This run uses the ASAP7 PDK with modified .lib files. The gates' delay, capacitance and power values were changed, so the results differ from those of the original ASAP7. The other PDK files (.lef, .gds, wire RC) are unchanged.

**src/rtl/instr_fetch.sv**
```systemverilog
// Instruction sequencer: owns the PC, fetches 16-bit words over a req/valid
// handshake, presents op/operand to the decoder and picks the next PC from
// the decoder's jump/branch outputs once the datapath finishes the instruction.
module instr_fetch #(
  parameter int ADDR_W                = 12,
  parameter logic [ADDR_W-1:0] RESET_PC = '0,
  parameter int CNT_W                 = 16
) (
  input  logic              clk,
  input  logic              rst_n,
  input  logic              run,
  output logic              imem_req,
  output logic [ADDR_W-1:0] imem_addr,
  input  logic [15:0]       imem_rdata,
  input  logic              imem_valid,
  output logic [3:0]        op,
  output logic [11:0]       operand,
  output logic              instr_valid,
  input  logic              exec_done,
  input  logic              jump,
  input  logic              branch,
  input  logic              acc_zero,
  output logic [ADDR_W-1:0] pc,
  output logic              busy,
  output logic [CNT_W-1:0]  retired
);

  typedef enum logic [1:0] {
    IDLE  = 2'd0,
    FETCH = 2'd1,
    ISSUE = 2'd2
  } state_t;

  state_t              state_q, state_d;
  logic [ADDR_W-1:0]   pc_q, pc_d;
  logic [15:0]         instr_q, instr_d;
  logic [CNT_W-1:0]    retired_q, retired_d;

  logic [ADDR_W-1:0]   target;
  logic [ADDR_W-1:0]   pc_inc;
  logic                take_target;

  // Control-flow target comes straight from the operand; jump takes priority
  // over branch, and a branch with a non-zero accumulator falls through.
  always_comb begin
    target      = instr_q[ADDR_W-1:0];
    pc_inc      = pc_q + ADDR_W'(1);
    take_target = jump | (branch & acc_zero);
  end

  // Next-state logic for the sequencer and all architectural registers.
  always_comb begin
    state_d   = state_q;
    pc_d      = pc_q;
    instr_d   = instr_q;
    retired_d = retired_q;
    case (state_q)
      IDLE: begin
        if (run) state_d = FETCH;
      end
      FETCH: begin
        // run is deliberately not sampled here: an issued fetch always completes.
        if (imem_valid) begin
          instr_d = imem_rdata;
          state_d = ISSUE;
        end
      end
      ISSUE: begin
        if (exec_done) begin
          pc_d = take_target ? target : pc_inc;
          if (retired_q != {CNT_W{1'b1}}) retired_d = retired_q + CNT_W'(1);
          state_d = run ? FETCH : IDLE;
        end
      end
      default: state_d = IDLE;
    endcase
  end

  // State and datapath registers; async reset aborts any fetch or issue in flight.
  always_ff @(posedge clk or negedge rst_n) begin
    if (!rst_n) begin
      state_q   <= IDLE;
      pc_q      <= RESET_PC;
      instr_q   <= '0;
      retired_q <= '0;
    end else begin
      state_q   <= state_d;
      pc_q      <= pc_d;
      instr_q   <= instr_d;
      retired_q <= retired_d;
    end
  end

  // Outputs are decoded from the registered state only.
  always_comb begin
    imem_req    = (state_q == FETCH);
    imem_addr   = pc_q;
    instr_valid = (state_q == ISSUE);
    busy        = (state_q != IDLE);
    op          = instr_q[15:12];
    operand     = instr_q[11:0];
    pc          = pc_q;
    retired     = retired_q;
  end

endmodule

```
**config.mk**
```make
export PLATFORM = asap7
export DESIGN_NAME = instr_fetch
export DESIGN_NICKNAME = d
export VERILOG_FILES = /design/src/rtl/instr_fetch.sv
export SDC_FILE = /design/constraint.sdc
export NUM_CORES = 1
export LEC_CHECK = 0
export BUFFER_PORTS_ARGS = -buffer_cell BUFx3_ASAP7_75t_R
export CAP_MARGIN = 10
export CORE_MARGIN = 1
export CORE_UTILIZATION = 55
export CORNER = TC
export DETAILED_ROUTE_END_ITERATION = 12
export PLACE_DENSITY = 0.86
export SKIP_LAST_GASP = 1
export SYNTH_ARGS = -nofsm -noshare
export SYNTH_HDL_FRONTEND = slang
export SYNTH_SLANG_ARGS = --single-unit
export TC_NLDM_LIB_FILES = /design/modified/asap7sc7p5t_AO_RVT_TT_nldm_211120.lib /design/modified/asap7sc7p5t_INVBUF_RVT_TT_nldm_220122.lib /design/modified/asap7sc7p5t_OA_RVT_TT_nldm_211120.lib /design/modified/asap7sc7p5t_SIMPLE_RVT_TT_nldm_211120.lib /design/modified/asap7sc7p5t_SEQ_RVT_TT_nldm_220123.lib
```
**constraint.sdc**
```tcl
# times in ps, capacitances in fF
create_clock -name clk -period 598 [get_ports clk]
set_clock_uncertainty 10 [all_clocks]
set_input_delay 59.8 -clock clk [delete_from_list [all_inputs] [get_ports clk]]
set_output_delay 59.8 -clock clk [all_outputs]
set_load 3 [all_outputs]
```
**asap7_excerpts/config.mk**
```make
# Excerpt of asap7/config.mk
# The design's config.mk overrides what is set with ?=.
export DONT_USE_CELLS          = *x1p*_ASAP7* *xp*_ASAP7*
export DONT_USE_CELLS          += SDF* ICG*
export PLACE_DENSITY ?= 0.60
export MIN_ROUTING_LAYER       ?= M2
export MIN_CLK_ROUTING_LAYER   ?= M4
export MAX_ROUTING_LAYER       ?= M7
```
**asap7_excerpts/tech.lef**
```lef
# Excerpt of asap7/lef/asap7_tech_1x_201209.lef
LAYER M1
  TYPE ROUTING ;
  DIRECTION VERTICAL ;
  PITCH 0.036 ;
  WIDTH 0.018 ;
END M1
LAYER M2
  TYPE ROUTING ;
  DIRECTION HORIZONTAL ;
  WIDTH 0.018 ;
  PITCH 0.045 0.036 ;
END M2
LAYER M3
  TYPE ROUTING ;
  DIRECTION VERTICAL ;
  PITCH 0.036 ;
  WIDTH 0.018 ;
END M3
LAYER M4
  TYPE ROUTING ;
  DIRECTION HORIZONTAL ;
  PITCH 0.048 ;
  WIDTH 0.024 ;
END M4
LAYER M5
  TYPE ROUTING ;
  DIRECTION VERTICAL ;
  PITCH 0.048 ;
  WIDTH 0.024 ;
END M5
LAYER M6
  TYPE ROUTING ;
  DIRECTION HORIZONTAL ;
  PITCH 0.064 ;
  WIDTH 0.032 ;
END M6
LAYER M7
  TYPE ROUTING ;
  DIRECTION VERTICAL ;
  PITCH 0.064 ;
  WIDTH 0.032 ;
  TYPE ROUTING ;
  DIRECTION VERTICAL ;
END M7
# Excerpt of asap7/lef/asap7sc7p5t_28_R_1x_220121a.lef
SITE asap7sc7p5t
  CLASS CORE ;
  SIZE 0.054 BY 0.270 ;
END asap7sc7p5t
```
**asap7_excerpts/setRC.tcl**
```tcl
# Excerpt of asap7/setRC.tcl
# Resistance in kohm and capacitance in fF, per um of wire. Final timing uses extracted values instead.
set_layer_rc -layer M2 -resistance 4.62311E-02 -capacitance 1.84542E-01
set_layer_rc -layer M3 -resistance 3.63251E-02 -capacitance 1.53955E-01
set_layer_rc -layer M4 -resistance 2.03083E-02 -capacitance 1.89434E-01
set_layer_rc -layer M5 -resistance 1.93005E-02 -capacitance 1.71593E-01
set_layer_rc -layer M6 -resistance 1.18619E-02 -capacitance 1.76146E-01
set_layer_rc -layer M7 -resistance 1.25311E-02 -capacitance 1.47030E-01
set_wire_rc -signal -resistance 3.23151E-02 -capacitance 1.73323E-01
set_wire_rc -clock -resistance 5.13971E-02 -capacitance 1.44549E-01
```
**asap7_excerpts/modified/cells.lib**
```liberty
/* modified .lib: these are not the original PDK's values */
/* An excerpt, not the whole library; the values are the modified ones that the flow read. Cells:
   for some kinds of gate, the type with the most instances after synthesis (run 1). It also covers
   part of the worst setup path after layout (run 1). Some of that path's arcs have their delay
   table, with only the index points near the path's slews and loads. Where several tables fit an
   arc's edges, the slowest sets its delay; tables that set no delay on this path are left out.
   Further tables are examples, with their first few index points only. All files have the units and
   conditions of the first. Everything else is left out. */
/* /design/modified/asap7sc7p5t_AO_RVT_TT_nldm_211120.lib (modified) */
library (asap7sc7p5t_AO_RVT_TT_nldm_211120) {
  delay_model : table_lookup;
  capacitive_load_unit (1,ff);
  leakage_power_unit : "1pW";
  time_unit : "1ps";
  voltage_unit : "1V";
  input_threshold_pct_fall : 50;
  input_threshold_pct_rise : 50;
  nom_voltage : 0.7;
  output_threshold_pct_fall : 50;
  output_threshold_pct_rise : 50;
  slew_lower_threshold_pct_fall : 10;
  slew_lower_threshold_pct_rise : 10;
  slew_upper_threshold_pct_fall : 90;
  slew_upper_threshold_pct_rise : 90;
  lu_table_template (delay_template_7x7_x1) {
    variable_1 : input_net_transition;
    variable_2 : total_output_net_capacitance;
  }
  power_lut_template (power_template_7x7_x1) {
    variable_1 : input_transition_time;
    variable_2 : total_output_net_capacitance;
  }
  cell (AO21x1_ASAP7_75t_R) {
    area : 0.08748;
    leakage_power () {
      value : 129.826;
    }
    pin (Y) {
      direction : output;
      function : "(A1 * A2) + (B)";
      max_capacitance : 46.08;
      timing () {
        related_pin : "A1";
        timing_sense : positive_unate;
        timing_type : combinational;
        cell_rise (delay_template_7x7_x1) {
          index_1 ("5, 10");
          index_2 ("0.72, 1.44");
          values ( \
            "12.6214, 15.0986", \
            "13.46, 15.9361" \
          );
        }
      }
      internal_power () {
        related_pin : "B";
        when : "(!A1 * !A2)";
        rise_power (power_template_7x7_x1) {
          index_1 ("5, 10");
          index_2 ("0.72, 1.44, 2.88");
          values ( \
            "0.0808576, 0.0841008, 0.086756", \
            "0.0775296, 0.0805896, 0.0833424" \
          );
        }
      }
    }
    pin (A1) {
      direction : input;
      capacitance : 0.405898;
    }
    pin (A2) {
      direction : input;
      capacitance : 0.416115;
    }
    pin (B) {
      direction : input;
      capacitance : 0.416638;
    }
  }
}
/* /design/modified/asap7sc7p5t_INVBUF_RVT_TT_nldm_220122.lib (modified) */
library (asap7sc7p5t_INVBUF_RVT_TT_nldm_211120) {
  lu_table_template (delay_template_7x7_x1) {
    variable_1 : input_net_transition;
    variable_2 : total_output_net_capacitance;
  }
  power_lut_template (power_template_7x7_x1) {
    variable_1 : input_transition_time;
    variable_2 : total_output_net_capacitance;
  }
  cell (BUFx2_ASAP7_75t_R) {
    area : 0.0729;
    leakage_power () {
      value : 236.017;
    }
    pin (Y) {
      direction : output;
      function : "A";
      max_capacitance : 92.16;
      timing () {
        related_pin : "A";
        timing_sense : positive_unate;
        timing_type : combinational;
        cell_rise (delay_template_7x7_x1) {
          index_1 ("5, 10");
          index_2 ("1.44, 2.88");
          values ( \
            "16.2821, 19.47", \
            "17.9913, 21.1121" \
          );
        }
      }
      internal_power () {
        related_pin : "A";
        rise_power (power_template_7x7_x1) {
          index_1 ("5, 10, 20");
          index_2 ("1.44, 2.88, 5.76");
          values ( \
            "0.128607, 0.134757, 0.140311", \
            "0.12591, 0.131549, 0.137838", \
            "0.120295, 0.123895, 0.127933" \
          );
        }
      }
    }
    pin (A) {
      direction : input;
      capacitance : 0.432766;
    }
  }
  cell (INVx1_ASAP7_75t_R) {
    area : 0.04374;
    leakage_power () {
      value : 53.2052;
    }
    pin (Y) {
      direction : output;
      function : "!A";
      max_capacitance : 46.08;
      timing () {
        related_pin : "A";
        timing_sense : negative_unate;
        timing_type : combinational;
        cell_fall (delay_template_7x7_x1) {
          index_1 ("20, 40, 80, 160");
          index_2 ("5.76, 11.52, 23.04");
          values ( \
            "28.2509, 47.327, 85.2053", \
            "35.75, 54.7281, 92.5442", \
            "48.0853, 69.3969, 107.261", \
            "65.0029, 93.9718, 137.181" \
          );
        }
      }
    }
    pin (A) {
      direction : input;
      capacitance : 0.644725;
    }
  }
}
/* /design/modified/asap7sc7p5t_OA_RVT_TT_nldm_211120.lib (modified) */
library (asap7sc7p5t_OA_RVT_TT_nldm_211120) {
  lu_table_template (delay_template_7x7_x1) {
    variable_1 : input_net_transition;
    variable_2 : total_output_net_capacitance;
  }
  cell (OA21x2_ASAP7_75t_R) {
    area : 0.10206;
    leakage_power () {
      value : 277.402;
    }
    pin (Y) {
      direction : output;
      function : "(A1 * B) + (A2 * B)";
      max_capacitance : 92.16;
      timing () {
        related_pin : "A1";
        timing_sense : positive_unate;
        timing_type : combinational;
        cell_rise (delay_template_7x7_x1) {
          index_1 ("5, 10, 20");
          index_2 ("1.44, 2.88");
          values ( \
            "17.8797, 21.0058", \
            "19.1689, 22.2929", \
            "21.9749, 25.0515" \
          );
        }
      }
    }
    pin (A1) {
      direction : input;
      capacitance : 0.449294;
    }
    pin (A2) {
      direction : input;
      capacitance : 0.473762;
    }
    pin (B) {
      direction : input;
      capacitance : 0.46385;
    }
  }
}
/* /design/modified/asap7sc7p5t_SIMPLE_RVT_TT_nldm_211120.lib (modified) */
library (asap7sc7p5t_SIMPLE_RVT_TT_nldm_211120) {
  lu_table_template (delay_template_7x7_x1) {
    variable_1 : input_net_transition;
    variable_2 : total_output_net_capacitance;
  }
  cell (AND4x1_ASAP7_75t_R) {
    area : 0.10206;
    leakage_power () {
      value : 213.736;
    }
    pin (Y) {
      direction : output;
      function : "(A * B * C * D)";
      max_capacitance : 46.08;
      timing () {
        related_pin : "A";
        timing_sense : positive_unate;
        timing_type : combinational;
        cell_rise (delay_template_7x7_x1) {
          index_1 ("5, 10");
          index_2 ("0.72, 1.44, 2.88");
          values ( \
            "21.9254, 25.3597, 31.1711", \
            "22.8652, 26.3288, 32.0973" \
          );
        }
      }
    }
    pin (A) {
      direction : input;
      capacitance : 0.517319;
    }
    pin (B) {
      direction : input;
      capacitance : 0.480693;
    }
    pin (C) {
      direction : input;
      capacitance : 0.477894;
    }
    pin (D) {
      direction : input;
      capacitance : 0.493968;
    }
  }
  cell (NAND2x1_ASAP7_75t_R) {
    area : 0.08748;
    leakage_power () {
      value : 181.559;
    }
    pin (Y) {
      direction : output;
      function : "(!A) + (!B)";
      max_capacitance : 46.08;
      timing () {
        related_pin : "A";
        timing_sense : negative_unate;
        timing_type : combinational;
        cell_rise (delay_template_7x7_x1) {
          index_1 ("5, 10");
          index_2 ("0.72, 1.44, 2.88");
          values ( \
            "12.5563, 16.143, 23.1386", \
            "14.6319, 18.3363, 25.3086" \
          );
        }
      }
    }
    pin (A) {
      direction : input;
      capacitance : 0.861459;
    }
    pin (B) {
      direction : input;
      capacitance : 0.861588;
    }
  }
  cell (NOR2x1_ASAP7_75t_R) {
    area : 0.08748;
    leakage_power () {
      value : 109.144;
    }
    pin (Y) {
      direction : output;
      function : "(!A * !B)";
      max_capacitance : 46.08;
      timing () {
        related_pin : "A";
        timing_sense : negative_unate;
        timing_type : combinational;
        cell_rise (delay_template_7x7_x1) {
          index_1 ("5, 10, 20");
          index_2 ("0.72, 1.44, 2.88");
          values ( \
            "13.4844, 17.5607, 25.5911", \
            "15.669, 19.7775, 27.8496", \
            "19.1375, 23.7092, 31.8246" \
          );
        }
      }
    }
    pin (A) {
      direction : input;
      capacitance : 0.89121;
    }
    pin (B) {
      direction : input;
      capacitance : 0.90529;
    }
  }
  cell (OR3x1_ASAP7_75t_R) {
    area : 0.08748;
    pin (Y) {
      direction : output;
      function : "(A) + (B) + (C)";
      max_capacitance : 46.08;
      timing () {
        related_pin : "B";
        timing_sense : positive_unate;
        timing_type : combinational;
        cell_fall (delay_template_7x7_x1) {
          index_1 ("40, 80");
          index_2 ("5.76, 11.52");
          values ( \
            "73.6664, 99.1006", \
            "83.5696, 109.322" \
          );
        }
      }
    }
    pin (A) {
      direction : input;
      capacitance : 0.520528;
    }
    pin (B) {
      direction : input;
      capacitance : 0.486695;
    }
    pin (C) {
      direction : input;
      capacitance : 0.486946;
    }
  }
  cell (OR4x1_ASAP7_75t_R) {
    area : 0.10206;
    leakage_power () {
      value : 139.458;
    }
    pin (Y) {
      direction : output;
      function : "(A) + (B) + (C) + (D)";
      max_capacitance : 46.08;
      timing () {
        related_pin : "C";
        timing_sense : positive_unate;
        timing_type : combinational;
        cell_fall (delay_template_7x7_x1) {
          index_1 ("40, 80, 160, 320");
          index_2 ("0.72, 1.44, 2.88");
          values ( \
            "57.0597, 62.4765, 71.2255", \
            "65.0433, 70.702, 79.7926", \
            "76.8727, 82.7952, 92.2906", \
            "96.3769, 102.935, 113.097" \
          );
        }
      }
    }
    pin (A) {
      direction : input;
      capacitance : 0.524634;
    }
    pin (B) {
      direction : input;
      capacitance : 0.485632;
    }
    pin (C) {
      direction : input;
      capacitance : 0.482044;
    }
    pin (D) {
      direction : input;
      capacitance : 0.499164;
    }
  }
  cell (TIEHIx1_ASAP7_75t_R) {
    area : 0.04374;
    leakage_power () {
      value : 1.79751;
    }
    pin (H) {
      direction : output;
      function : "1";
    }
  }
  cell (XNOR2x2_ASAP7_75t_R) {
    area : 0.16038;
    leakage_power () {
      value : 520.381;
    }
    pin (Y) {
      direction : output;
      function : "(A * B) + (!A * !B)";
      max_capacitance : 92.16;
      timing () {
        related_pin : "B";
        timing_sense : negative_unate;
        timing_type : combinational;
        when : "!A";
        cell_rise (delay_template_7x7_x1) {
          index_1 ("20, 40");
          index_2 ("1.44, 2.88");
          values ( \
            "43.8477, 48.2767", \
            "50.4765, 54.9014" \
          );
        }
      }
    }
    pin (A) {
      direction : input;
      capacitance : 0.739218;
    }
    pin (B) {
      direction : input;
      capacitance : 0.714664;
    }
  }
}
/* /design/modified/asap7sc7p5t_SEQ_RVT_TT_nldm_220123.lib (modified) */
library (asap7sc7p5t_SEQ_RVT_TT_nldm_220123) {
  lu_table_template (delay_template_7x7) {
    variable_1 : input_net_transition;
    variable_2 : total_output_net_capacitance;
  }
  power_lut_template (passive_power_template_7x1) {
    variable_1 : input_transition_time;
  }
  cell (DFFASRHQNx1_ASAP7_75t_R) {
    area : 0.37908;
    leakage_power () {
      value : 334.724;
    }
    pin (QN) {
      direction : output;
      function : "IQN";
      max_capacitance : 46.08;
      timing () {
        related_pin : "CLK";
        timing_sense : non_unate;
        timing_type : rising_edge;
        cell_rise (delay_template_7x7) {
          index_1 ("40, 80");
          index_2 ("2.88, 5.76");
          values ( \
            "76.4247, 90.6729", \
            "84.4062, 98.6543" \
          );
        }
      }
    }
    pin (CLK) {
      direction : input;
      capacitance : 0.476786;
      internal_power () {
        when : "(!D * !RESETN * !SETN * !QN)";
        rise_power (passive_power_template_7x1) {
          index_1 ("5, 10, 20");
          values ( \
            "0.176229, 0.174311, 0.17109" \
          );
        }
      }
    }
    pin (D) {
      direction : input;
      capacitance : 0.578529;
    }
    pin (RESETN) {
      direction : input;
      capacitance : 0.761984;
    }
    pin (SETN) {
      direction : input;
      capacitance : 1.11183;
    }
    ff (IQN,IQNN) {
      clear : "!SETN";
      clocked_on : "CLK";
      next_state : "!D";
      preset : "!RESETN";
    }
  }
}
```
(results with the modified .lib)
---- Yosys cells after proc, flatten, opt, wreduce, memory -nomap -nowiden ----
Cells that the tools add are included.
word-level totals
  register bits after elaboration ......... 46
  input bits .............................. 24
  output and inout bits ................... 59
  logic and storage cells ................. 26
cells by class
  add/subtract/negate cells ............... 2
  equal/unequal tests ..................... 6
  muxes and demuxes ....................... 6
  bitwise gates (word level) .............. 2
  reduce and logical (&&, ||, !) cells .... 6
operators with widths
  kind                                                                     number
  16-bit by 1-bit adder with 16-bit output, second input constant          1
  16-bit inequality test, second input constant                            1
  12-bit by 1-bit adder with 12-bit output, second input constant          1
  12-bit two-way mux                                                       1
  2-bit two-way mux                                                        3
  2-bit one-hot mux with 3 select lines                                    1
  3-bit AND reduction                                                      2
  2-bit by 1-bit inequality test with 1-bit output, second input constant  2
  2-bit AND reduction                                                      2
  2-bit by 1-bit == test with 1-bit output, second input constant          1
  2-bit == test, second input constant                                     1
  2-bit logical NOT                                                        1
  2-bit inequality test, second input constant                             1
  2-bit nonzero test                                                       1
  1-bit AND                                                                1
  1-bit two-way mux                                                        1
  1-bit bitwise OR                                                         1

---- Longest topological paths before layout ----
Gate-level depths: netlist (run 1).
  depth after elaboration ................. 3
  depth in mapped cells ................... 7
  depth with buffers taken out ............ 4

---- Worst setup path before layout (run 1) ----
OpenSTA, ideal clock, no wires.
  path type ............................... flip-flop to flip-flop
  from .................................... register retired_q[9], in the netlist retired[9]
  to ...................................... register retired_q[13], in the netlist retired[13]
  setup time .............................. 27.0 ps
  data arrival time ....................... 276.6 ps
  required time ........................... 561.0 ps
  path slack .............................. 284.4 ps
  cell stages (with the launch flop) ...... 5
  path buffers ............................ 0
  clock period less this slack ............ 313.6 ps
  path through ............................ DFFASRHQNx1 > OR4x1 > OR4x1 > OR4x1 > XNOR2x1
between the ends
  longest elaborated chain between the ends .. 2
  elaborated cells between the ends (all ways) .. 3
  classes of those cells .................. add/sub: 1; eq/ne: 1; reduce/logical: 1
ends and longest elaborated chain
  element                                                                                           line  text
  start: declaration                                                                                37    logic [CNT_W-1:0] retired_q, retired_d;
  start signal: assignment                                                                          90    retired_q <= retired_d;
  parallel branches: the longest is 2 deep, another holds 16-bit by 1-bit adder with 16-bit output  --
Several ways; the timed one is not identified.
A chain may end at the register's enable or synchronous reset.

---- Final worst setup path (run 1) ----
  from .................................... register state_q[0]
  to ...................................... register retired_q[11], in the netlist retired[11]
between the ends
  longest elaborated chain between the ends .. 2
ends and longest elaborated chain
  element                               line  text
  start: declaration                    34    state_t state_q, state_d;
  start signal: assignment              87    state_q <= state_d;
  2-bit == test                         57    case (state_q)
  3-bit AND reduction (no source line)  --
Every way passes these cells.

---- Cells and area after synthesis (run 1), for the excerpt's cell types ----
cells by type
  cell                           number  area (µm²)
  BUFx2                          49      3.572
  INVx1                          49      2.143
  DFFASRHQNx1                    46      17.438
  AO21x1                         31      2.712
  NOR2x1                         27      2.362
  OR4x1                          14      1.429
  OA21x2                         12      1.225
  XNOR2x2                        10      1.604
  OR3x1                          10      0.875
  AND4x1                         5       0.510
  NAND2x1                        3       0.262
  TIEHIx1                        1       0.044
  types not in the excerpt (17)  44      5.205
  all cells                      301     39.381

---- Worst setup path after layout (run 1), arc by arc ----
Extracted parasitics: loads include the wires, and delays are computed at the effective capacitance, not at the whole load.
launch
  path type ............................... flip-flop to flip-flop
  clock arrival at the launching flip-flop .. 52.4 ps
arcs
  cell         arc        edges         wire delay to the input (ps)  slew at the input (ps)  load (fF)  arc delay (ps)
  DFFASRHQNx1  CLK -> QN  rise -> rise  0.0                           42.6                    4.02       82.5
  INVx1        A -> Y     rise -> fall  0.1                           50.8                    7.64       45.0
  OR3x1        B -> Y     fall -> fall  1.2                           63.6                    8.80       92.1
  OR4x1        C -> Y     fall -> fall  1.3                           92.8                    0.75       67.1
  XNOR2x2      B -> Y     fall -> rise  0.1                           20.4                    0.79       42.0
at the end point
  data arrival time ....................... 383.8 ps
  required time ........................... 629.1 ps
  path slack .............................. 245.3 ps

(results with the modified .lib)
==> impl.org, run 1 <==
** Setup path
- Reg2reg end :: retired[11]$_DFFE_PN0P_
- By startpoint and endpoint, the worst setup path is classified as flop to flop.
- On the critical path, the stage with the largest delay is an instance of OR3x1.
- STA puts the critical path data arrival time at 384 ps.
- The largest single stage delay on the critical path is 92 ps.
- Logic depth of the worst path, buffers included :: 4
- Critical path destination :: retired[11]$_DFFE_PN0P_
- Critical Path, Cell by Cell :: INVx1 -> OR3x1 -> OR4x1 -> XNOR2x2
- Of all nets on the critical path, the largest fanout is 14.
- Required time at the worst-slack endpoint :: 629 ps
- Tracing the worst setup path back leads to its startpoint at state_q[0]$_DFFE_PN0P_.
- Buf/Inv on CP :: 1
- The number of cells on the worst reg-to-reg path is 4.
- On the critical path the largest part of the delay comes from simple AND/OR/NAND/NOR gates.
- The startpoint identified for the worst register-to-register timing path is state_q[0]$_DFFE_PN0P_.
- STA classifies the critical path endpoint as a flop.
- The worst setup path is launched from a flop.
- Setup slack on the worst reg-to-reg path comes out at 245 ps.

** STA
- At the pin with the least slew margin, the transition time is 211 ps.
- The smallest clock period supported by the final layout is computed as 353 ps.
- Setup repair after global routing left no endpoint under its margin.
- Fin. max-slew vios :: 0
- For the final routed database, the setup TNS stands at 0 ps.
- Setup violations remaining at the end of the flow were counted as 0.
- Derived from the worst setup path, the maximum achievable clock frequency is 2840 MHz.
- The final-report hold violation count is 0.
- Dividing the final minimum period by the clock period gives 59.0%.
- Final hold slack :: 2.67 ps
- In this run the tightest slew margin relative to its limit is 34.1%.

** Place
- At the end of routability-driven placement, the weighted congestion stood at 0.562.
- The placed instances occupy a cell area of 46.8 sq um.
- Estimated wirelength of the detail-placed design :: 611 microns
- Including well taps, the total number of placed cells is 441.
- Count of buffers inserted at the top-level ports :: 82

** Run
- Number of max-cap violations :: 0

** Finish
- 0 antenna diodes ended up in the layout.
- Nets :: 422
- In the final layout, the share of cells above drive strength 1 is 33.6%.
- Registers take 17.4 sq um.
- Summing all multi-input logic gate instances after layout gives 16.2 sq um.
- Once layout is complete, the cells apart from fillers number 461.
- Synthesis-to-finish area growth :: 22.6%
- Non-Filler Cell Area, Final :: 48.3 sq um
- The layout has 375 filler cells.

** Clock network
- CTS placed an instance of BUFx2 at the clock tree root.
- The number of gates resized after CTS was 0.
- Counting the buffers created by CTS gives 5.
- No sink is reached through more buffers than the 2 on the longest clock path.
- H-tree levels :: 2
- Worst skew pair latency :: 54 ps
- Number of clock sinks :: 46
- Post-CTS repair timing setup buffer count :: 0
- Clock-pin slew of the registers on the worst-case setup and hold paths :: 43 ps
- TritonCTS built the clock tree.

** Drt
- Summing over every cut layer, the via total after detailed routing is 3,022.
- After the first detailed-routing iteration, the DRC count stood at 62.
- In the final routing, the length of wire on M2 measures 268 microns.
- Count of nets left with antenna violations after detail routing :: 0
- Sum of M4 wire segment lengths after detailed routing :: 84 microns
- Detail-routed via count per cell :: 6.56
- The routed design has 817 microns of wire.
- Sum of M3 wire segment lengths after detailed routing :: 423 microns
- For this run, design rule violations remaining after detail routing come to 0.
- Pre-antenna DRT Iters :: 4
- Routed wire length per instance :: 1.77 microns

** GRT
- The via count of the first global-routing pass came to 2,762.
- The first global-routing pass estimated 1280 microns of wire.
- Gr ovfl total :: 0
- Largest net degree at the start of global routing :: 47
- Global routing usage summed across all routing layers :: 9.03%

** Logic synthesis
- Post-synthesis instance total :: 301
- Summed instance area of the synthesized netlist :: 39.4 sq um
- Complex-gate fraction of the synthesized area :: 17.0%
- Largest family of logic cells by synthesized area :: simple AND/OR/NAND/NOR gates
- Mapped Avg Cell Area :: 0.131 sq um
- For this run, the number of Yosys warnings is 1.
- The synthesized netlist devotes 19.6% of its cell area to simple gates.
- After Yosys synthesis, XOR and XNOR cells account for 4.52% of the synthesized area.
- Synthesis inferred 46 register bits.
- Sequential cells were found to cover 44.3% of the synthesized design area.
- Post-synthesis adder-cell area fraction :: 0%
- Netlist cell types :: 29

** Floorplan
- The die is 10.5 microns tall.
- Once the floorplan was initialized, standard cells occupied 55.9% of the core.
- In this run the horizontal extent of the chip is 10.5 microns.
- The die covers 109 sq um.
- Core Region :: 70.5 sq um
- Ports placed on the boundary :: 83
- Row count :: 31

** Hold path
- The path class of the tightest hold or removal check is primary input to flop.

** Power and ir drop
- VDD sags by at most 1.91 mV.
- In this run the static leakage power is 50.7 nW.
- Total Power :: 424 uW
- Pwr dens :: 8790 nW/um^2

** Outcome
- The flow ran to the end, and the final reports show no timing, DRC or antenna violations.
==> cell families (layout without fill, tap and decap cells) <==
kind of cell,Yosys count,count (layout)
flops,46,46
xor+xnor,11,11
buf+inv,98,151
other cells,1,46
simple gates,81,81
compound gates,64,64
==> flip-flops by register name, indices dropped and copies added, names as in the netlist <==
name	count
imem_addr	12
instr_q	16
retired	16
state_q	2
==> through the flow <==
stage / setup WS, ps / util [%]
3_3_place_gp: 261 / 66.3
2_1_floorplan: 284 / -
4_1_cts: 250 / 67.2
5_1_grt: 240 / 68.5
3_5_place_dp: 251 / 66.3
6_report: 245 / 68.5
==> power by group <==
group	total [mW]	switching, mW	leakage, nW	internal [mW]
clock network	0.0409	0.0291	1.17	0.0118
registers	0.138	0.0426	9.43	0.0952
logic	0.246	0.137	40.1	0.109
==> synthesized netlist by cell type <==
library cell / number / area share (%)
BUFx2: 49 / 9.1
INVx1: 49 / 5.4
DFFASRHQNx1: 46 / 44
AO21x1: 31 / 6.9
NOR2x1: 27 / 6.0
OR4x1: 14 / 3.6
OA21x2: 12 / 3.1
OR3x1: 10 / 2.2
XNOR2x2: 10 / 4.1
OR5x1: 7 / 2.1
AO32x1: 6 / 1.8
AND3x1: 5 / 1.1
AND4x1: 5 / 1.3
AND2x2: 4 / 0.89
OAI21x1: 4 / 1.2
NAND2x1: 3 / 0.67
AND5x1: 2 / 0.59
AO221x1: 2 / 0.74
AO22x1: 2 / 0.67
AOI21x1: 2 / 0.59
OA211x2: 2 / 0.59
OR2x2: 2 / 0.44
AOI211x1: 1 / 0.44
AOI221x1: 1 / 0.52
NOR3x1: 1 / 0.41
OA222x2: 1 / 0.44
OR2x4: 1 / 0.30
TIEHIx1: 1 / 0.11
XNOR2x1: 1 / 0.44
==> worst min path at each step <==
stage / cells past startpoint / slack [ps] / endpoint / from
2_1_floorplan: 0 / 28 / imem_addr[0]$_DFFE_PN0P_ / rst_n
3_3_place_gp: 1 / 46 / retired[15]$_DFFE_PN0P_ / retired[15]$_DFFE_PN0P_
3_5_place_dp: 1 / 46 / retired[15]$_DFFE_PN0P_ / retired[15]$_DFFE_PN0P_
4_1_cts: 2 / 0.7 / instr_q[1]$_DFFE_PN0P_ / imem_rdata[1]
5_1_grt: 2 / 0.8 / instr_q[7]$_DFFE_PN0P_ / imem_rdata[7]
6_report: 2 / 3 / instr_q[15]$_DFFE_PN0P_ / imem_rdata[15]
==> final cells by class <==
type / count / area share [%]
tie cells: 46 / 4.17
well taps: 62 / 3.74
flip-flops and latches: 46 / 36.1
repair buffers: 94 / 16.7
inverters: 49 / 4.44
clock inverters: 1 / 0.121
multi-input cells: 156 / 33.5
clock buffers: 7 / 1.24
==> cells in the final DEF, fill, tap and decap left out, drive strengths merged <==
cell       instances
BUF              101
INV               50
DFFASRHQN         46
TIEHI             46
AO21              31
NOR2              27
OR4               14
OA21              12
XNOR2             11
OR3               10
OR5                7
AO32               6
AND3               5
AND4               5
AND2               4
OAI21              4
NAND2              3
OR2                3
AND5               2
OA211              2
AOI21              2
AO22               2
AO221              2
OA222              1
AOI221             1
AOI211             1
NOR3               1
==> per-layer routing <==
layer | part of all wire, % | global-route usage, %
M6 | 0 | 0
M7 | 0 | 0
M3 | 52 | 18.9
M2 | 33 | 19.0
M5 | 4.9 | 3.40
M4 | 10 | 2.72
==> timing repair <==
action                                  CTS  global route
endpoints found under the setup margin    0             0
hold buffers                              0            12
endpoints found under the hold margin     0            12
==> worst register-to-register path, stage by stage (launching register included) <==
cell and delay, ps:
DFFASRHQNx1 83, INVx1 45, OR3x1 93, OR4x1 68
XNOR2x2 42
No activity file was read; power rests on OpenSTA's default activity.
==> inputs of run 2 (changes only) <==
- CORE_UTILIZATION: 55 -> 49
- PLACE_DENSITY: 0.86 -> 0.82
- clock period: 598 -> 314 ps (I/O delays scaled with it)
(results with the modified .lib)
==> run 2 against run 1 <==
Net effect:
- flip-flop and latch count did not move
- setup slack got worse by 230 ps
- total power rose by 100%
- first-iteration DRC count rose by 44%
- global-route usage rose by 0.13 points
- via count rose by 9.1%
- combinational power rose by 110%
- largest cell class unchanged
==> impl.org, run 2 (synthesized netlist as in run 1, its figures left out) <==
** Outcome
- The flow ran to the end, and the final reports show no timing, DRC or antenna violations.

** Drt
- Sum of M3 wire segment lengths after detailed routing :: 441 microns
- After detailed routing, the number of remaining DRC violations is 0.
- Pre-antenna DRT Iters :: 3
- Dividing the detail-routed wire length by the instance count gives 1.75 microns.
- Count of nets left with antenna violations after detail routing :: 0
- After detailed routing, the total wire length is 890 microns.
- For this block, wires on M2 add up to 293 microns.
- Total vias in the final route :: 3,296
- Drt initial violations :: 89
- In the routed layout, each cell is associated on average with a via count of 6.48.
- After detailed routing, the M4 layer carries 102 microns of wire.

** GRT
- Gr ovfl total :: 0
- Entering global routing, the biggest net connects 41 pins.
- Vias in the first global route :: 3,087
- Global routing used 9.16% of the available tracks.
- Global-route wire length before repair :: 1440 microns

** Power and ir drop
- Psw :: 412 uW
- The share of total power dissipated in sequential elements is 28.4%.
- Fraction of power spent switching nets :: 47.5%
- Summed over all cells, the static leakage comes to 59.3 nW.
- Part of the power in combinational logic :: 60.1%
- Internal power comes to 454 uW.
- Dividing total power by cell area gives a power density of 16,600 nW/um^2.
- The completed layout was analyzed and its total power is 866 uW.
- VDD sags by at most 4.22 mV.
- Clock power frac :: 11.5%

** Finish
- In the layout the commonest cells are BUFx3 (97), INVx1 (49), BUFx2 (47), DFFASRHQNx1 (46), TIEHIx1 (46).
- Most common library cell in the layout ignoring fill and taps :: BUFx3
- Antenna fix cells :: 0
- Nets :: 468
- Synthesis-to-finish area growth :: 32.8%
- Of the cells placed in the final design, the portion with a size suffix greater than 1 is 40.4%.

** Setup path
- Data on the critical path is required at its endpoint by 346 ps.
- Counting stages on the worst path, the most repeated cell is OR4x1.
- Together, buffers and inverters on the worst path number 0.
- The signal on the critical path passes through OR4x1 -> OR2x2 -> OR4x1 -> XNOR2x2.
- Highest fanout seen on the critical path :: 7
- Crit path kind :: flop to flop
- Among cell families on the critical path, the largest total delay comes from simple AND/OR/NAND/NOR gates.
- On the worst path, the slowest cell contributes a delay of 74 ps.
- Worst setup EP type :: flop
- CP Data Arrival Time :: 334 ps
- The worst setup path is launched from a flop.
- Slowest-stage cell, CP :: DFFASRHQNx1

** Clock network
- Clock-pin slew of the registers on the worst-case setup and hold paths :: 45 ps
- H-tree levels :: 2
- TritonCTS built the clock tree.
- PostCTS Resize Cnt :: 0
- Clock tree synthesis selected as its root buffer the cell BUFx2.
- Clock Path Buffers :: 2
- Number of clock sinks :: 46
- Number of CTS-inserted buffers :: 5
- Worst skew pair latency :: 54 ps

** Floorplan
- Ports placed on the boundary :: 83
- The initialized floorplan defines 32 standard-cell rows.
- The die covers 120 sq um.
- The floorplan step set the die width to 11.0 microns.
- DIE HEIGHT :: 11.0 microns
- For this configuration, the core starts out at a cell density of 51.2%.
- The total area inside the core boundary comes to 77.0 sq um.

** Run
- Max-cap violations in this run came to 0.

** STA
- Fin. max-slew vios :: 0
- Final count of hold timing violations :: 0
- The worst pin sits at a relative slew slack of 42.8%.
- Final hold slack :: 1.82 ps
- After layout, the worst path uses 96.3% of the clock period.
- Summed over all failing endpoints, the final setup total negative slack is 0 ps.
- Measured slew at the worst slew-check pin :: 183 ps
- Final period demand of the worst path :: 302 ps
- For this run, the top clock speed supported by timing is 3310 MHz.
- Setup violators final :: 0
- Setup repair after global routing missed its margin :: false

** Place
- Estimated wirelength of the detail-placed design :: 634 microns
- Final weighted congestion in routability-driven placement :: 0.565
- During placement, the flow inserted port buffers numbering 82.

** Hold path
- The path class of the tightest hold or removal check is primary input to flop.
==> run 2: worst paths after layout <==
check,startpoint,end,slack [ps],cells after the start
max in group asynchronous,rst_n,imem_addr[11]$_DFFE_PN0P_,203,5
worst max-delay path,retired[6]$_DFFE_PN0P_,retired[11]$_DFFE_PN0P_,12,4
min in group asynchronous,rst_n,imem_addr[5]$_DFFE_PN0P_,10,5
worst min-delay path,imem_rdata[12],instr_q[12]$_DFFE_PN0P_,2,4
worst max register to register,retired[6]$_DFFE_PN0P_,retired[11]$_DFFE_PN0P_,12,4
worst min register to register,retired[15]$_DFFE_PN0P_,retired[15]$_DFFE_PN0P_,45,1
==> run 2: power groups by stage <==
stage                     logic, mW  registers (mW)  clock network [mW]
after floorplan               0.386           0.246                   0
after global placement        0.508           0.246                   0
after detailed placement      0.512           0.249                   0
after CTS                     0.522           0.245               0.100
after global routing          0.546           0.251               0.103
final                         0.521           0.246              0.0995
==> run 2: worst min-delay path, stage by stage <==
cell and delay [ps]:
BUFx2 14, BUFx3 15, BUFx2 16, AO21x1 14
==> run 2: final cells by class <==
cell class,count,area (sq um)
fill,397,24.7
sequential,46,17.4
multi-input combinational,156,16.2
timing repair buffer,140,11.7
inverter,49,2.14
tie,46,2.01
tap,64,1.87
clock buffer,6,0.802
clock inverter,2,0.175
==> run 2: repair_timing <==
action,CTS,global route
hold buffers,42,0
hold endpoints to repair,68,0
setup buffers,0,0
==> run 2: through the flow <==
stage	instances	utilization (%)	setup WS [ps]	cell area [sq um]
after floorplan	346	-	0.433	41.3
after global placement	459	62.7	17.3	48.3
after detailed placement	459	62.7	14.6	48.3
after CTS	509	68.0	12.2	52.3
after global routing	509	68.0	5.16	52.3
final	509	68.0	11.6	52.3
==> run 2: metal layers <==
metal / vias up / part of all wire [%] / GRT usage, %
M7: - / 0 / 0
M6: 0 / 0 / 0
M5: 0 / 5.8 / 3.83
M4: 58 / 11 / 2.89
M3: 264 / 50 / 18.7
M2: 1762 / 33 / 19.3
M1: 1212 / - / -
==> inputs of run 3 (changes only) <==
- CTS_BUF_LIST: not set -> BUFx4_ASAP7_75t_R BUFx8_ASAP7_75t_R BUFx16f_ASAP7_75t_R
- CTS_CLUSTER_DIAMETER: not set -> 8
(results with the modified .lib)
==> run 3 against run 2 <==
Net effect:
- via count is 1.2% lower
- flip-flop and latch count stayed put
- routed wire length is 1.5% lower
- setup slack better by 1.2 ps
- highest routed layer unchanged
- final cell count is 0.59% lower
- clock power hardly changed
- combinational power hardly changed
- fmax is 0.40% higher
==> impl.org, run 3 (synthesized netlist as in run 1, its figures left out) <==
** GRT
- Global routing usage summed across all routing layers :: 9.00%
- Largest net degree at the start of global routing :: 40
- Global-route wire length before repair :: 1430 microns
- Gr ovfl total :: 0
- The via count of the first global-routing pass is 3,036.

** Setup path
- For the worst setup path, the data required time is 344 ps.
- Highest fanout seen on the critical path :: 7
- Crit path kind :: flop to flop
- The most critical setup path has its startpoint at retired[5]$_DFFE_PN0P_.
- Critical Path, Cell by Cell :: OR4x1 -> OR2x2 -> OR4x1 -> XNOR2x2
- The slowest stage of the critical path belongs to the cell DFFASRHQNx1.
- Reg-to-reg critical path startpoint :: retired[5]$_DFFE_PN0P_
- The number of buffers and inverters on the critical path is 0.
- Most frequent cell on the critical path :: OR4x1
- Reg-to-reg slack, setup :: 13 ps
- Nature of the critical path startpoint :: flop
- Data on the critical path arrives at its endpoint at 331 ps.
- In this design, the largest share of critical-path delay is due to simple AND/OR/NAND/NOR gates.
- Critical path's largest stage delay :: 71 ps
- Worst setup EP type :: flop

** Finish
- Most common library cell in the layout ignoring fill and taps :: BUFx3
- The area growth from synthesis to layout is 32.4%.
- At the end of the flow the core is filled with cells to 67.7%.
- The final layout contains 465 nets.
- Of the cells placed in the final design, the portion with a size suffix greater than 1 is 40.0%.
- Count of filler cells inserted in the layout :: 398
- 0 antenna diodes ended up in the layout.
- In the layout the commonest cells are BUFx3 (97), INVx1 (49), DFFASRHQNx1 (46), TIEHIx1 (46), BUFx2 (39).

** Place
- At the end of routability-driven placement, the weighted congestion stood at 0.565.
- Once detailed placement completed, the half-perimeter wirelength came to 634 microns.
- Count of buffers inserted at the top-level ports :: 82

** Drt
- Detailed routing placed a total of 104 microns of wire on M4.
- Total wirelength of the detailed-routed design :: 877 microns
- WL M2 :: 286 microns
- The final route contains 3,256 vias.
- Sum of M3 wire segment lengths after detailed routing :: 438 microns
- Drt initial violations :: 98
- Once detail routing completed, the nets flagged for antenna violations numbered 0.
- After detailed routing, the number of vias per cell comes to 6.43.
- Routed wire length per instance :: 1.73 microns
- After detailed routing, the number of remaining DRC violations is 0.
- For this run, the detailed router's first-pass iteration total came to 4.

** Floorplan
- Row count :: 32
- Core Region :: 77.0 sq um
- Ports placed on the boundary :: 83
- Initial Util :: 51.2%
- The die is 11.0 microns wide.
- The die is 11.0 microns tall.
- The die covers 120 sq um.

** Clock network
- Post-CTS repair timing setup buffer count :: 0
- TritonCTS clock tree :: built
- Clock tree synthesis inserted a total of 5 buffers.
- Clock Path Buffers :: 2
- CTS built an H-tree with a depth of 2.
- Clock-pin slew was measured on the worst setup and hold paths at 28 ps.
- Worst skew pair latency :: 55 ps
- The tree built by TritonCTS fans out to 46 sinks.
- The root buffer cell chosen for the clock tree is BUFx4.

** STA
- Final count of hold timing violations :: 0
- The final number of max-transition violations was 0.
- The worst pin sits at a relative slew slack of 62.5%.
- Final period demand of the worst path :: 301 ps
- Post-route clock period utilization :: 95.9%
- Setup repair after global routing missed its margin :: false
- Setup violations remaining at the end of the flow were counted as 0.
- Measured slew at the worst slew-check pin :: 120 ps
- Maximum clock rate :: 3320 MHz
- After routing, the total negative slack on setup checks comes to 0 ps.

** Hold path
- Hold path startpoint :: exec_done
- The path class of the tightest hold or removal check is primary input to flop.

** Run
- Number of max-cap violations :: 0

** Outcome
- Run status :: completed

** Power and ir drop
- Worst ir drop on vdd :: 4.24 mV
- Pwr dens :: 16,700 nW/um^2
- Pleak :: 59.0 nW
run 3: power breakdown:
part           switching, mW  internal (mW)  leakage (nW)
registers             0.0642          0.182          9.43
clock network         0.0618         0.0406          2.13
logic                  0.286          0.234          47.5
total                  0.412          0.457          59.0
run 3: per-stage QoR:
step / setup slack [ps] / hold WS (ps) / total power [mW] / instances / area [sq um]
4_1_cts: 14.1 / 1.69 / 0.869 / 506 / 52.1
5_1_grt: 6.94 / 0.277 / 0.903 / 506 / 52.1
2_1_floorplan: 0.433 / 0.0259 / 0.632 / 346 / 41.3
6_report: 12.8 / 1.30 / 0.868 / 506 / 52.1
3_3_place_gp: 17.3 / 38.5 / 0.754 / 459 / 48.3
3_5_place_dp: 14.6 / 38.7 / 0.761 / 459 / 48.3
run 3: worst paths after layout:
check	endpoint	cells past startpoint
worst max-delay path	retired[11]$_DFFE_PN0P_	4
worst min-delay path	imem_addr[8]$_DFFE_PN0P_	3
worst max register to register	retired[11]$_DFFE_PN0P_	4
worst min register to register	retired[15]$_DFFE_PN0P_	1
max in group asynchronous	retired[1]$_DFFE_PN0P_	4
min in group asynchronous	retired[13]$_DFFE_PN0P_	3
run 3: timing repair:
item	in CTS	in global routing
endpoints found under the hold margin	68	0
resized for setup	0	0
hold buffers	39	0
run 3: layout make-up:
cell class / count / area, sq um / share of cell area, %
Tie cell: 46 / 2.01 / 3.86
Multi-Input combinational cell: 156 / 16.2 / 31.0
Tap cell: 64 / 1.87 / 3.58
Sequential cell: 46 / 17.4 / 33.5
Timing Repair Buffer: 137 / 11.5 / 22.0
Clock inverter: 2 / 0.175 / 0.336
Inverter: 49 / 2.14 / 4.11
Clock buffer: 6 / 0.831 / 1.59
run 3: tightest hold or removal path, delay by kind of cell:
family / cells / cell delay [ps]
buffers and inverters: 2 / 34
AOI/OAI and AO/OA: 1 / 18
run 3: metal layers:
metal | part of all wire, % | track usage [%] | up-vias
M1 | - | - | 1206
M2 | 33 | 19.4 | 1737
M3 | 50 | 18.4 | 260
M4 | 12 | 2.79 | 53
M5 | 5.4 | 3.38 | 0
M6 | 0 | 0 | 0
M7 | 0 | 0 | -
